[config.mk]
export PLATFORM = asap7
export DESIGN_NAME = nanov_regfile_scheduler
export DESIGN_NICKNAME = d
export VERILOG_FILES = /design/src/rtl/nanov_regfile_scheduler.sv
export SDC_FILE = /design/constraint.sdc
export NUM_CORES = 1
export LEC_CHECK = 0
export BUFFER_PORTS_ARGS = -buffer_cell BUFx2_ASAP7_75t_R
export CAP_MARGIN = 10
export CORE_ASPECT_RATIO = 1.1
export CORE_MARGIN = 1
export CORE_UTILIZATION = 53
export CORNER = WC
export CTS_BUF_LIST = BUFx8_ASAP7_75t_R
export DETAILED_ROUTE_END_ITERATION = 8
export PLACE_DENSITY = 0.92
export SLEW_MARGIN = 20
export SYNTH_ARGS = -nofsm -noshare
export SYNTH_HDL_FRONTEND = slang
export SYNTH_SLANG_ARGS = --single-unit
[constraint.sdc]
# times in ps, capacitances in fF
create_clock -name clk -period 690 [get_ports clk]
set_input_delay 103.5 -clock clk [delete_from_list [all_inputs] [get_ports clk]]
set_output_delay 103.5 -clock clk [all_outputs]
set_load 1 [all_outputs]
[src/rtl/nanov_regfile_scheduler.sv]
// Slot scheduler for the nanoV bit-serial register file: one 32-clock slot per
// transaction, core/debug arbitration. Debug requester enabled by NANOV_SCHED_DBG_PORT_EN.
`timescale 1ns/1ps
module nanov_regfile_scheduler #(
    parameter int REG_ADDR_BITS = 4,
    parameter int STARVE_LIMIT  = 4
) (
    input  logic                     clk,
    input  logic                     rstn,
    input  logic                     core_valid,
    output logic                     core_ready,
    input  logic [REG_ADDR_BITS-1:0] core_rs1,
    input  logic [REG_ADDR_BITS-1:0] core_rs2,
    input  logic [REG_ADDR_BITS-1:0] core_rd,
    input  logic                     core_wr,
    input  logic                     dbg_valid,
    output logic                     dbg_ready,
    input  logic [REG_ADDR_BITS-1:0] dbg_addr,
    input  logic                     dbg_wr,
    output logic [4:0]               counter,
    output logic [REG_ADDR_BITS-1:0] rs1,
    output logic [REG_ADDR_BITS-1:0] rs2,
    output logic [REG_ADDR_BITS-1:0] rd,
    output logic [REG_ADDR_BITS-1:0] next_rs1,
    output logic [REG_ADDR_BITS-1:0] next_rs2,
    output logic                     wr_en,
    output logic                     wr_next_en,
    output logic                     read_through,
    output logic                     busy,
    output logic                     owner,
    output logic                     slot_done
);

    localparam logic [0:0] ST_IDLE    = 1'b0;
    localparam logic [0:0] ST_RUN     = 1'b1;
    localparam logic [4:0] LAST_BIT   = 5'd31;
    localparam logic [3:0] STREAK_MAX = 4'(STARVE_LIMIT);

    logic [0:0] state;
    logic       last_bit;
    logic       window_open;
    logic       core_grant;
    logic       dbg_grant;
    logic       accept;

    assign last_bit    = (state == ST_RUN) && (counter == LAST_BIT);
    // Reset is gated in so nothing can be granted while the slot is being aborted.
    assign window_open = rstn && ((state == ST_IDLE) || last_bit);
    assign core_grant  = core_valid && core_ready;
    assign accept      = core_grant || dbg_grant;

`ifdef NANOV_SCHED_DBG_PORT_EN
    logic [3:0] streak;
    logic       dbg_priority;

    assign dbg_priority = !core_valid || (streak == STREAK_MAX);
    assign dbg_ready    = window_open && dbg_priority;
    assign core_ready   = window_open && !(dbg_valid && dbg_priority);
    assign dbg_grant    = dbg_valid && dbg_ready;

    always_ff @(posedge clk) begin
        if (!rstn) begin
            streak <= '0;
            owner  <= 1'b0;
        end else begin
            if (!dbg_valid || dbg_grant)
                streak <= '0;
            else if (core_grant && (streak != STREAK_MAX))
                streak <= streak + 4'd1;
            if (accept)
                owner <= dbg_grant;
        end
    end
`else
    logic unused_dbg;

    assign unused_dbg = ^{dbg_valid, dbg_addr, dbg_wr, STREAK_MAX};
    assign dbg_ready  = 1'b0;
    assign core_ready = window_open;
    assign dbg_grant  = 1'b0;
    assign owner      = 1'b0;
`endif

    // NOTE: sequential state uses non-blocking assignments so every register
    // samples the pre-edge values, independent of statement order.
    always_ff @(posedge clk) begin
        if (!rstn) begin
            state   <= ST_IDLE;
            counter <= '0;
            rs1     <= '0;
            rs2     <= '0;
            rd      <= '0;
        end else if (accept) begin
            state   <= ST_RUN;
            counter <= '0;
            if (dbg_grant) begin
                rs1 <= dbg_addr;
                rs2 <= '0;
                rd  <= dbg_wr ? dbg_addr : '0;
            end else begin
                rs1 <= core_rs1;
                rs2 <= core_rs2;
                rd  <= core_wr ? core_rd : '0;
            end
        end else if (state == ST_RUN) begin
            if (last_bit) begin
                state   <= ST_IDLE;
                counter <= '0;
            end else begin
                counter <= counter + 5'd1;
            end
        end
    end

    // NOTE: defaults first so every path assigns the outputs and no latch is inferred.
    always_comb begin
        next_rs1 = rs1;
        next_rs2 = rs2;
        if (dbg_grant) begin
            next_rs1 = dbg_addr;
            next_rs2 = '0;
        end else if (core_grant) begin
            next_rs1 = core_rs1;
            next_rs2 = core_rs2;
        end
    end

    assign busy         = (state == ST_RUN);
    assign wr_next_en   = busy && (rd != '0);
    assign wr_en        = wr_next_en && last_bit;
    assign slot_done    = last_bit;
    assign read_through = wr_en && accept;

endmodule

# Word level (Yosys, flattened, before mapping)
# Index checks and enable logic that the tools add are counted.
[totals] ff_bits=18 inputBits=22 output_inout_bits=33 wordCells=25
[classes] n_addsub=1 eq_ne=1 muxes=7 n_bitwise=2 n_reduce_logical=9
[op_table] cell="$mux 4" n=3
[op_table] cell="$logic_and 1x1->1" n=6
[op_table] cell="$add 5x1->5 const B" n=1
[op_table] cell="$eq 5x5->1 const B" n=1
[op_table] cell="$mux 5" n=1
[op_table] cell="$reduce_bool 4->1" n=1
[op_table] cell="$mux 1" n=3
[op_table] cell="$not 1->1" n=2
[op_table] cell="$reduce_or 2->1" n=1
[op_table] cell="$logic_or 1x1->1" n=1

# Longest topological paths before layout
# Gate-level depths: netlist of run 1.
[depth] depth_word=6 depth_mapped=6 ltp_nobuf=3

# Worst setup path before layout of run 1
# No wires, ideal clock.
[synth_timing] kind="register to output" from="register counter[2]" to="output next_rs1[0]" arrival_time_ps=338.3 path_slack_ps=248.2 path_stages_with_launch=6 path_buffers=2 cell_sequence="DFFHQNx1 > OR5x1 > BUFx6f > NAND2x1 > BUFx2 > AO22x1"
[synth_between] elab_chain_len=6
[synth_lines] item="start, declared" line="20" text="output logic [4:0] counter,"
[synth_lines] item="start signal, assigned" line="110" text="counter <= counter + 5'd1;"
[synth_lines] item="$eq 5x5->1" line="46" text="assign last_bit = (state == ST_RUN) && (counter == LAST_BIT);"
[synth_lines] item="$logic_and 1x1->1" line="46"
[synth_lines] item="$logic_or 1x1->1" line="48" text="assign window_open = rstn && ((state == ST_IDLE) || last_bit);"
[synth_lines] item="$logic_and 1x1->1" line="48"
[synth_lines] item="$logic_and 1x1->1" line="49" text="assign core_grant = core_valid && core_ready;"
[synth_lines] item="$mux 4"
[synth_lines] item="end, declared" line="24" text="output logic [REG_ADDR_BITS-1:0] next_rs1,"
# No other way between the ends.

# Worst setup path after layout of run 1
[layout_timing] from="register counter[2]" to="output next_rs2[0]"
[layout_between] elab_chain_len=6
[layout_lines] item="$eq 5x5->1" line="46"
[layout_lines] item="$logic_and 1x1->1" line="46"
[layout_lines] item="$logic_or 1x1->1" line="48"
[layout_lines] item="$logic_and 1x1->1" line="48"
[layout_lines] item="$logic_and 1x1->1" line="49"
[layout_lines] item="$mux 4"
[layout_lines] item="end, declared" line="25" text="output logic [REG_ADDR_BITS-1:0] next_rs2,"
# No other way between the ends.

==> results of run 1 <==
-- cells by family after synthesis --
logic type,share of synthesized area [%]
flip-flops,34.72
AND/OR/NAND/NOR,23.92
other,0.2893
buffers and inverters,16.68
AO/OA/AOI/OAI,23.34
XOR/XNOR,1.061
-- synthesized netlist by cell type --
cell type | number | area share, %
AND2x2 | 6 | 3.5
AND3x1 | 10 | 5.8
AND4x1 | 4 | 2.7
AO21x1 | 6 | 3.5
AO21x2 | 1 | 0.68
AO22x1 | 8 | 6.9
AO32x1 | 8 | 6.2
AOI211x1 | 4 | 4.6
AOI21x1 | 1 | 0.77
BUFx2 | 13 | 6.3
BUFx3 | 2 | 1.2
BUFx4f | 1 | 0.77
BUFx6f | 2 | 1.9
DFFHQNx1 | 18 | 35
INVx1 | 20 | 5.8
INVx2 | 2 | 0.77
NAND2x1 | 4 | 2.3
NAND3x1 | 4 | 4.2
NOR2x1 | 2 | 1.2
OA21x2 | 1 | 0.68
OR3x1 | 2 | 1.2
OR4x1 | 1 | 0.68
OR4x2 | 1 | 0.77
OR5x1 | 1 | 0.77
OR5x2 | 1 | 0.87
TIELOx1 | 1 | 0.29
XNOR2x2 | 1 | 1.1
-- per-stage QoR --
step | hold slack (ps) | util, % | cell area (um^2) | power [mW] | cells
6_report | 96.64 | 69.52 | 18.85 | 0.06070 | 198
5_1_grt | 96.71 | 69.52 | 18.85 | 0.06204 | 198
4_1_cts | 96.36 | 69.52 | 18.85 | 0.06071 | 198
3_5_place_dp | 103.9 | 66.94 | 18.15 | 0.03809 | 194
3_3_place_gp | 102.2 | 66.94 | 18.15 | 0.03783 | 194
2_1_floorplan | 104.4 | - | 15.16 | 0.03505 | 126
-- power by group --
group,internal (mW),switching [mW]
clock,0.0154,0.00799
combinational,0.00507,0.00564
sequential,0.0258,0.000677
total,0.0462,0.0143
-- per-layer routing --
metal | global-route usage, % | share of wire, % | vias to the layer above
M1 | - | - | 488
M2 | 14.43 | 33 | 633
M3 | 15.10 | 49 | 109
M4 | 3.580 | 11 | 29
M5 | 3.286 | 6.6 | 0
M6 | 0 | 0 | 0
M7 | 0 | 0 | -
-- registers in the layout (all words and copies together), names as in the netlist --
signal,cells
counter,5
busy,1
rd,4
rs1,4
rs2,4
-- cells in the final DEF (no fill, tap or decap), types with 4 or more instances in the layout --
| cell | count |
|---|---|
| AND2x2 | 6 |
| INVx1 | 20 |
| NAND3x1 | 4 |
| AND4x1 | 4 |
| AOI211x1 | 4 |
| AO22x1 | 8 |
| AO21x1 | 6 |
| AND3x1 | 10 |
| NAND2x1 | 4 |
| AO32x1 | 8 |
| BUFx2 | 46 |
| DFFHQNx1 | 18 |
| BUFx8 | 4 |
-- final timing paths --
check	endpoint	slack, ps	cells after the start
max reg2reg	rs1[2]	277	3
min	rs1[3]	97	3
min reg2reg	rs2[2]	105	2
max	next_rs2[0]	97	4
-- layout make-up --
cell class                 count  share of cell area (%)
multi-input combinational     66                   38.75
sequential                    18                   27.84
timing repair buffer          46                   17.79
tap                           40                   6.187
inverter                      22                   5.259
clock buffer                   4                   3.712
tie                            2                  0.4640
-- worst max-delay path: cells and delay by family (launching register included) --
family / cells / cell delay [ps]
buffers and inverters: 1 / 32
DFF: 1 / 99
and+or+nand+nor: 2 / 230
AOI/OAI and AO/OA: 1 / 64
==> out/metrics.yaml, run 1 <==
routing:
  routed_wl_um: 319
  wl_m2_um: 105
  m3_length_um: 156
  via_per_inst: 6.359
  dr.pass1.iters: 4
  via_count: 1259
  wire_per_inst_um: 1.611
  wl_m4_um: 36
  detail-route-antenna-nets: 0
  drcViolationCount: 0
  first_iter_violations: 22
global_routing:
  track_usage_pct: 7.430
  grt_first_pass_wirelength_um: 524
  grt_pass1_vias: 1238
  overflow: 0
  grt_max_degree: 33
sta:
  min_period_ps: 593.1
  finClkSkew_ps: 1.996
  maxSlewViolCount: 0
  clock.fmax_ghz: 1.686
  rsz0062_at_grt: "false"
  tightestPinTransition_ps: 182.1
  min_period_over_period_pct: 85.96
  finalHoldViolCount: 0
  setup_violations: 0
  relSlewSlack_pct: 43.08
  fin_ws_ps: 96.87
  tns_ps: 0
synth:
  synthCells: 125
  synth_cell_types: 27
  syn_avg_cell_area_um2: 0.1210
  seq_area_frac_synth_pct: 34.72
  syn_area_um2: 15.12
  ys_ff_latch: 18
  synth-warning-count: 1
clock_network:
  cts_resized: 0
  cts_root_buffer: "BUFx8"
  post-cts-setup-buffer-count: 0
  clk_latency_ps: 62
  cts_made_buffers: 3
  ctsHoldBuffers: 0
  clockBufferDepth: 2
  cts_tree: "done"
  htree_levels: 1
  clk_pin_slew_ps: 21
  cts.sinks: 18
worst_setup_path:
  startpoint_type: "register"
  critPathArrivalTime_ps: 490
  critPathSlowestCell: "OR5x1"
  slowest_delay_ps: 125
  crit_path_start: "counter[2]"
  cp-end-kind: "primary output"
  worstSetupPathType: "register to primary output"
  critical_path_required_ps: 587
  worstPathCellList: "OR5x1, NAND2x1, AO22x1, BUFx2"
  timing.rr.start: "counter[0]"
  path_max_fanout: 18
finish:
  regArea_um2: 5.249
  num-fill-cells: 144
  drive_gt1_share_pct: 39.87
  syn_to_final_growth_pct: 24.69
  antenna_cells: 0
  nets: 181
  multi_input_area_um2: 7.305
pwr:
  power_density_nw_per_um2: 3220
  ir_worst_vdd_mv: 1.710
  total_leakage_power_nw: 229.8
placement:
  place_ws_ps: 173.9
  numPortBuffers: 46
  gp_congestion: 0.5173
  dp_hpwl_um: 244.7
die:
  num_io_pins: 55
  die_w_um: 7.092
  dieArea_um2: 53.91
  start_util_pct: 55.75
  core_area_um2: 27.12
  rows: 20
  fp.dieH_um: 7.601
run_status:
  status: "finished, final reports clean"
min_path:
  hold_class: "input port to register"
  hold_start: "core_rs1[3]"
run:
  maxCapViolCount: 0
Power figures use the tool's default switching activity.
==> run 2, diff against run 1 <==
--- a/config.mk
+++ b/config.mk
@@ -6,14 +6,13 @@
 export NUM_CORES = 1
 export LEC_CHECK = 0
 export BUFFER_PORTS_ARGS = -buffer_cell BUFx2_ASAP7_75t_R
-export CAP_MARGIN = 10
 export CORE_ASPECT_RATIO = 1.1
 export CORE_MARGIN = 1
-export CORE_UTILIZATION = 53
+export CORE_UTILIZATION = 30
 export CORNER = WC
 export CTS_BUF_LIST = BUFx8_ASAP7_75t_R
 export DETAILED_ROUTE_END_ITERATION = 8
-export PLACE_DENSITY = 0.92
+export PLACE_DENSITY = 0.6
 export SLEW_MARGIN = 20
 export SYNTH_ARGS = -nofsm -noshare
 export SYNTH_HDL_FRONTEND = slang
==> constraint.sdc (replaced) <==
# times in ps, capacitances in fF
create_clock -name clk -period 550 [get_ports clk]
set_input_delay 82.5 -clock clk [delete_from_list [all_inputs] [get_ports clk]]
set_output_delay 82.5 -clock clk [all_outputs]
set_load 1 [all_outputs]
==> run 2 against run 1 <==
  * Non-clock buffer count up 2
  * Sequential power up 25%
  * Die area up 54%
  * Setup slack worse by 78 ps
  * Via count down 4.9%
  * Core utilization down 29 points
  * Wire length up 2.8%
  * Critical path type unchanged
  * Largest cell class unchanged
  * Highest routed layer unchanged
==> out/metrics.yaml, run 2 (synthesis results as in run 1) <==
run_status:
  status: "finished, final reports clean"  # unchanged
finish:
  largest_reg_flops: 5  # unchanged
  final_common_cell: "BUFx2"  # unchanged
  final_cell_count_no_fill: 214  # was 198
  drive_gt1_share_pct: 41.25  # was 39.87%
  multi_input_area_um2: 7.363  # was 7.305 um^2
  syn_to_final_growth_pct: 29.22  # was 24.69%
  regArea_um2: 5.249  # unchanged
  final_cell_mix: "BUFx2 (47), INVx1 (20), DFFHQNx1 (18)"  # was BUFx2 (46), INVx1 (20), DFFHQNx1 (18)
  stdcell_area_um2: 19.54  # was 18.85 um^2
  top_register: "counter"  # unchanged
  antenna_cells: 0  # unchanged
  nets: 183  # was 181
  num-fill-cells: 253  # was 144
  final_core_util_pct: 40.02  # was 69.52%
placement:
  dp_hpwl_um: 252.3  # was 244.7 um
  numPortBuffers: 46  # unchanged
  gp_congestion: 0.4982  # was 0.5173
  post_dp_cell_area_um2: 18.63  # was 18.15 um^2
  placed_cells: 209  # was 194
min_path:
  hold_path_depth: 3  # unchanged
  hold_class: "input port to register"  # unchanged
pwr:
  p_sw_share_pct: 23.04  # was 23.56%
  total_leakage_power_nw: 234.1  # was 229.8 nW
  power_density_nw_per_um2: 3888  # was 3220 nW/um^2
  p_sw_mw: 0.01750  # was 0.01430 mW
  p_int_mw: 0.05823  # was 0.04617 mW
  ir_worst_vdd_mv: 0.9204  # was 1.710 mV
  clock_power_share_pct: 37.9  # was 38.5%
  p_seq_share_pct: 43.7  # was 43.6%
  p_comb_share_pct: 18.4  # was 17.9%
sta:
  finalHoldViolCount: 0  # unchanged
  rsz0062_at_grt: "false"  # unchanged
  setup_violations: 0  # unchanged
  min_period_over_period_pct: 96.57
  finClkSkew_ps: 2.063  # was 1.996 ps
  tightestPinTransition_ps: 137.1  # was 182.1 ps
  relSlewSlack_pct: 57.16  # was 43.08%
  whs_ps: 74.75  # was 96.64 ps
  maxSlewViolCount: 0  # unchanged
  tns_ps: 0  # unchanged
  clock.fmax_ghz: 1.883
  min_period_ps: 531.1
worst_setup_path:
  endpoint: "next_rs2[1]"  # was next_rs2[0]
  worstReg2RegEnd: "rs2[2]"  # was rs1[2]
  cp.buffers_inverters: 1  # unchanged
  crit_path_start: "counter[2]"  # unchanged
  timing.rr.start: "counter[2]"  # was counter[0]
  critical_path_depth: 4  # unchanged
  reg2reg_depth: 3  # unchanged
  critPathSlowestCell: "OR5x1"  # unchanged
  path_max_fanout: 9  # was 18
  worstSetupPathType: "register to primary output"  # unchanged
  startpoint_type: "register"  # unchanged
  worstPathCellList: "OR5x1, AO21x1, AO22x1, BUFx2"  # was OR5x1, NAND2x1, AO22x1, BUFx2
  reg2reg_slack_ps: 165  # was 277 ps
  crit_family: "simple AND/OR/NAND/NOR gates"  # unchanged
  critPathArrivalTime_ps: 449  # was 490 ps
  cp-end-kind: "primary output"  # unchanged
  critical_path_required_ps: 468  # was 587 ps
  slowest_delay_ps: 130  # was 125 ps
die:
  dieArea_um2: 82.81  # was 53.91 um^2
  die_w_um: 8.768  # was 7.092 um
  fp.dieH_um: 9.445  # was 7.601 um
  num_io_pins: 55  # unchanged
  rows: 27  # was 20
  core_area_um2: 48.81  # was 27.12 um^2
  start_util_pct: 30.97  # was 55.75%
clock_network:
  clk_pin_slew_ps: 21  # about the same
  clockBufferDepth: 2  # unchanged
  clk_latency_ps: 62  # about the same
  ctsHoldBuffers: 0  # unchanged
  htree_levels: 1  # unchanged
  cts_tree: "done"  # unchanged
  cts.sinks: 18  # unchanged
  cts_root_buffer: "BUFx8"  # unchanged
  cts_made_buffers: 3  # unchanged
routing:
  drcViolationCount: 0  # unchanged
  routed_wl_um: 328  # was 319 um
  dr.pass1.iters: 2  # was 4
  via_per_inst: 5.593  # was 6.359
  via_count: 1197  # was 1,259
  detail-route-antenna-nets: 0  # unchanged
  first_iter_violations: 15  # was 22
  wire_per_inst_um: 1.533  # was 1.611 um
global_routing:
  grt_max_degree: 19  # was 33
  track_usage_pct: 4.866  # was 7.430%
  overflow: 0  # unchanged
  grt_pass1_vias: 1253  # was 1,238
  grt_first_pass_wirelength_um: 528  # was 524 um
run:
  maxCapViolCount: 0  # unchanged
run 2: power groups by stage:
| stage | Clock [mW] | Combinational (mW) | Sequential, mW |
|---|---|---|---|
| after floorplan | 0 | 0.0101 | 0.0338 |
| after global placement | 0 | 0.0135 | 0.0342 |
| after detailed placement | 0 | 0.0136 | 0.0342 |
| after CTS | 0.0293 | 0.0138 | 0.0332 |
| after global routing | 0.0303 | 0.0148 | 0.0333 |
| final | 0.0288 | 0.0139 | 0.0332 |
run 2: worst min path at each step:
stage,start,endpoint,slack [ps]
global route,core_rs1[3],rs1[3],76
global placement,rs2[1],rs2[1],103
floorplan,counter[3],counter[3],104
CTS,core_rs2[1],rs2[1],74
detailed placement,rs2[0],rs2[0],103
finish,core_rs2[1],rs2[1],75
run 2: metal layers:
| metal | GRT usage, % | routed length, um |
|---|---|---|
| M2 | 10.08 | 127 |
| M3 | 8.982 | 140 |
| M4 | 2.779 | 41 |
| M5 | 2.048 | 19 |
| M6 | 0 | 0 |
| M7 | 0 | 0 |
run 2: what timing repair did:
item,4_1_cts,5_1_grt
setup buffers,0,1
cloned,0,0
pin swaps,0,1
gates resized for setup,1,0
setup endpoints to repair,9,8
run 2: cell type report:
type | count | area share (%)
Multi-Input combinational cell | 66 | 37.69
Sequential cell | 18 | 26.87
Timing Repair Buffer | 48 | 18.28
Tap cell | 54 | 8.060
Inverter | 22 | 5.075
Clock buffer | 4 | 3.582
Tie cell | 2 | 0.4478
run 2: worst reg2reg max path: cells and delay by family (launching register included):
family / cells / stage delay, ps
AOI/OAI and AO/OA: 2 / 150
and+or+nand+nor: 1 / 131
DFF: 1 / 99
run 2: through the flow:
step,power (mW),setup WS [ps]
floorplan,0.04392,129.2
global placement,0.04770,53.52
detailed placement,0.04784,49.29
CTS,0.07637,10.62
global route,0.07835,5.588
finish,0.07596,18.87
==> run 3, diff against run 2 <==
--- a/config.mk
+++ b/config.mk
@@ -8,11 +8,12 @@
 export BUFFER_PORTS_ARGS = -buffer_cell BUFx2_ASAP7_75t_R
 export CORE_ASPECT_RATIO = 1.1
 export CORE_MARGIN = 1
-export CORE_UTILIZATION = 30
+export CORE_UTILIZATION = 53
 export CORNER = WC
 export CTS_BUF_LIST = BUFx8_ASAP7_75t_R
+export CTS_CLUSTER_SIZE = 24
 export DETAILED_ROUTE_END_ITERATION = 8
-export PLACE_DENSITY = 0.6
+export PLACE_DENSITY = 0.92
 export SLEW_MARGIN = 20
 export SYNTH_ARGS = -nofsm -noshare
 export SYNTH_HDL_FRONTEND = slang
==> constraint.sdc (replaced) <==
# times in ps, capacitances in fF
create_clock -name clk -period 650 [get_ports clk]
set_input_delay 97.5 -clock clk [delete_from_list [all_inputs] [get_ports clk]]
set_output_delay 97.5 -clock clk [all_outputs]
set_load 1 [all_outputs]
==> run 3 against run 2 <==
  * Sequential share of layout area grew 0.98 points
  * Total power is 16% lower
  * Cell count decreased by 7.5%
  * Largest cell class unchanged
  * Combinational power shrank 17%
  * Clock power is 15% lower
  * Worst hold slack better by 16 ps
  * Highest routed layer unchanged
  * Non-clock buffer count fell by 2
  * Largest power group unchanged
==> out/metrics.yaml, run 3 (synthesis results as in run 1) <==
run_status:
  status: "finished, final reports clean"  # unchanged
worst_setup_path:
  reg2reg_depth: 3  # unchanged
  timing.rr.start: "counter[2]"  # unchanged
  worstSetupPathType: "register to primary output"  # unchanged
  critPathSlowestCell: "OR5x1"  # unchanged
  path_max_fanout: 18  # was 9
  cp.buffers_inverters: 1  # unchanged
  reg2reg_slack_ps: 239  # was 165 ps
  slowest_delay_ps: 124  # was 130 ps
  crit_family: "simple AND/OR/NAND/NOR gates"  # unchanged
  worstPathCellList: "OR5x1, NAND2x1, AO22x1, BUFx2"  # was OR5x1, AO21x1, AO22x1, BUFx2
  cp-end-kind: "primary output"  # unchanged
  endpoint: "next_rs2[0]"  # was next_rs2[1]
  critPathArrivalTime_ps: 488  # was 449 ps
  crit_path_start: "counter[2]"  # unchanged
  critical_path_required_ps: 553  # was 468 ps
  worstReg2RegEnd: "rs1[2]"  # was rs2[2]
  critical_path_depth: 4  # unchanged
  startpoint_type: "register"  # unchanged
clock_network:
  ctsHoldBuffers: 0  # unchanged
  cts_resized: 0  # was 1
  clockBufferDepth: 2  # unchanged
  clk_pin_slew_ps: 21  # about the same
  clk_latency_ps: 62  # about the same
  cts.sinks: 18  # unchanged
  cts_root_buffer: "BUFx8"  # unchanged
  htree_levels: 1  # unchanged
  post-cts-setup-buffer-count: 0  # unchanged
  cts_made_buffers: 3  # unchanged
  cts_tree: "done"  # unchanged
die:
  start_util_pct: 55.75  # was 30.97%
  fp.dieH_um: 7.601  # was 9.445 um
  num_io_pins: 55  # unchanged
  dieArea_um2: 53.91  # was 82.81 um^2
  rows: 20  # was 27
  core_area_um2: 27.12  # was 48.81 um^2
  die_w_um: 7.092  # was 8.768 um
routing:
  wire_per_inst_um: 1.591  # was 1.533 um
  detail-route-antenna-nets: 0  # unchanged
  drcViolationCount: 0  # unchanged
  routed_wl_um: 315  # was 328 um
  via_count: 1228  # was 1,197
  via_per_inst: 6.202  # was 5.593
  dr.pass1.iters: 3  # was 2
  first_iter_violations: 18  # was 15
sta:
  setup_violations: 0  # unchanged
  maxSlewViolCount: 0  # unchanged
  tightestPinTransition_ps: 179.6  # was 137.1 ps
  fin_ws_ps: 64.99  # was 18.87 ps
  finClkSkew_ps: 2.065  # was 2.063 ps
  min_period_ps: 585.0
  clock.fmax_ghz: 1.709
  tns_ps: 0  # unchanged
  whs_ps: 91.11  # was 74.75 ps
  finalHoldViolCount: 0  # unchanged
  min_period_over_period_pct: 90.00
  relSlewSlack_pct: 43.86  # was 57.16%
  rsz0062_at_grt: "false"  # unchanged
global_routing:
  grt_pass1_vias: 1226  # was 1,253
  grt_first_pass_wirelength_um: 522  # was 528 um
  track_usage_pct: 7.360  # was 4.866%
  overflow: 0  # unchanged
  grt_max_degree: 33  # was 19
finish:
  largest_reg_flops: 5  # unchanged
  syn_to_final_growth_pct: 24.69  # was 29.22%
  stdcell_area_um2: 18.85  # was 19.54 um^2
  final_core_util_pct: 69.52  # was 40.02%
  final_cell_count_no_fill: 198  # was 214
  nets: 181  # was 183
  top_register: "counter"  # unchanged
  antenna_cells: 0  # unchanged
  final_common_cell: "BUFx2"  # unchanged
  drive_gt1_share_pct: 39.87  # was 41.25%
  final_cell_mix: "BUFx2 (46), INVx1 (20), DFFHQNx1 (18)"  # was BUFx2 (47), INVx1 (20), DFFHQNx1 (18)
min_path:
  hold_class: "input port to register"  # unchanged
pwr:
  ir_worst_vdd_mv: 2.234  # was 0.9204 mV
  total_leakage_power_nw: 229.8  # was 234.1 nW
  power_density_nw_per_um2: 3399  # was 3888 nW/um^2
  total_power_mw: 0.06408  # was 0.07596 mW
placement:
  post_dp_cell_area_um2: 18.15  # was 18.63 um^2
  place_ws_ps: 139.2  # was 49.29 ps
  numPortBuffers: 46  # unchanged
  placed_cells: 194  # was 209
  dp_hpwl_um: 242.9  # was 252.3 um
  gp_congestion: 0.5183  # was 0.4982
run:
  maxCapViolCount: 0  # unchanged
[run 3: changes by cell type in the layout (fill, tap and decap cells not counted)]
cell / previous run / this run
BUFx2: 47 / 46
NAND2x1: 3 / 4
NAND2x2: 1 / 0
BUFx6f: 1 / 0
[run 3: worst register-to-register path, stage delays in order (launching register included)]
cell      delay [ps]
DFFHQNx1          98
OR5x1            124
NAND2x1          106
AO32x1            65
[run 3: power breakdown]
group / total (mW) / internal [mW] / switching (mW)
clock: 0.0245 / 0.0163 / 0.00816
sequential: 0.0281 / 0.0273 / 0.000713
combinational: 0.0115 / 0.00538 / 0.00598
total: 0.0641 / 0.0490 / 0.0148
[run 3: metal layers]
metal	track usage (%)	vias to the layer above	wire length, um
M6	0	0	0
M3	14.58	90	149
M7	0	-	0
M4	3.813	29	34
M1	-	488	-
M2	14.40	621	107
M5	3.365	0	24
[run 3: cell type report]
class                           count  area [um^2]
Tie cell                            2      0.08748
Inverter                           22       0.9914
Sequential cell                    18        5.249
Timing Repair Buffer               46        3.353
Tap cell                           40        1.166
Fill cell                         149        8.267
Multi-Input combinational cell     66        7.305
Clock buffer                        4       0.6998
[run 3: how the worst min path moves through the flow]
stage	slack, ps	to	start	depth (start not counted)
after floorplan	104	counter[3]	counter[3]	2
after detailed placement	104	rs1[3]	rs1[3]	2
after global placement	102	rs1[3]	rs1[3]	2
after CTS	91	rs2[0]	core_rs2[0]	3
after global routing	91	rs2[2]	core_rs2[2]	3
final	91	rs1[0]	core_rs1[0]	3
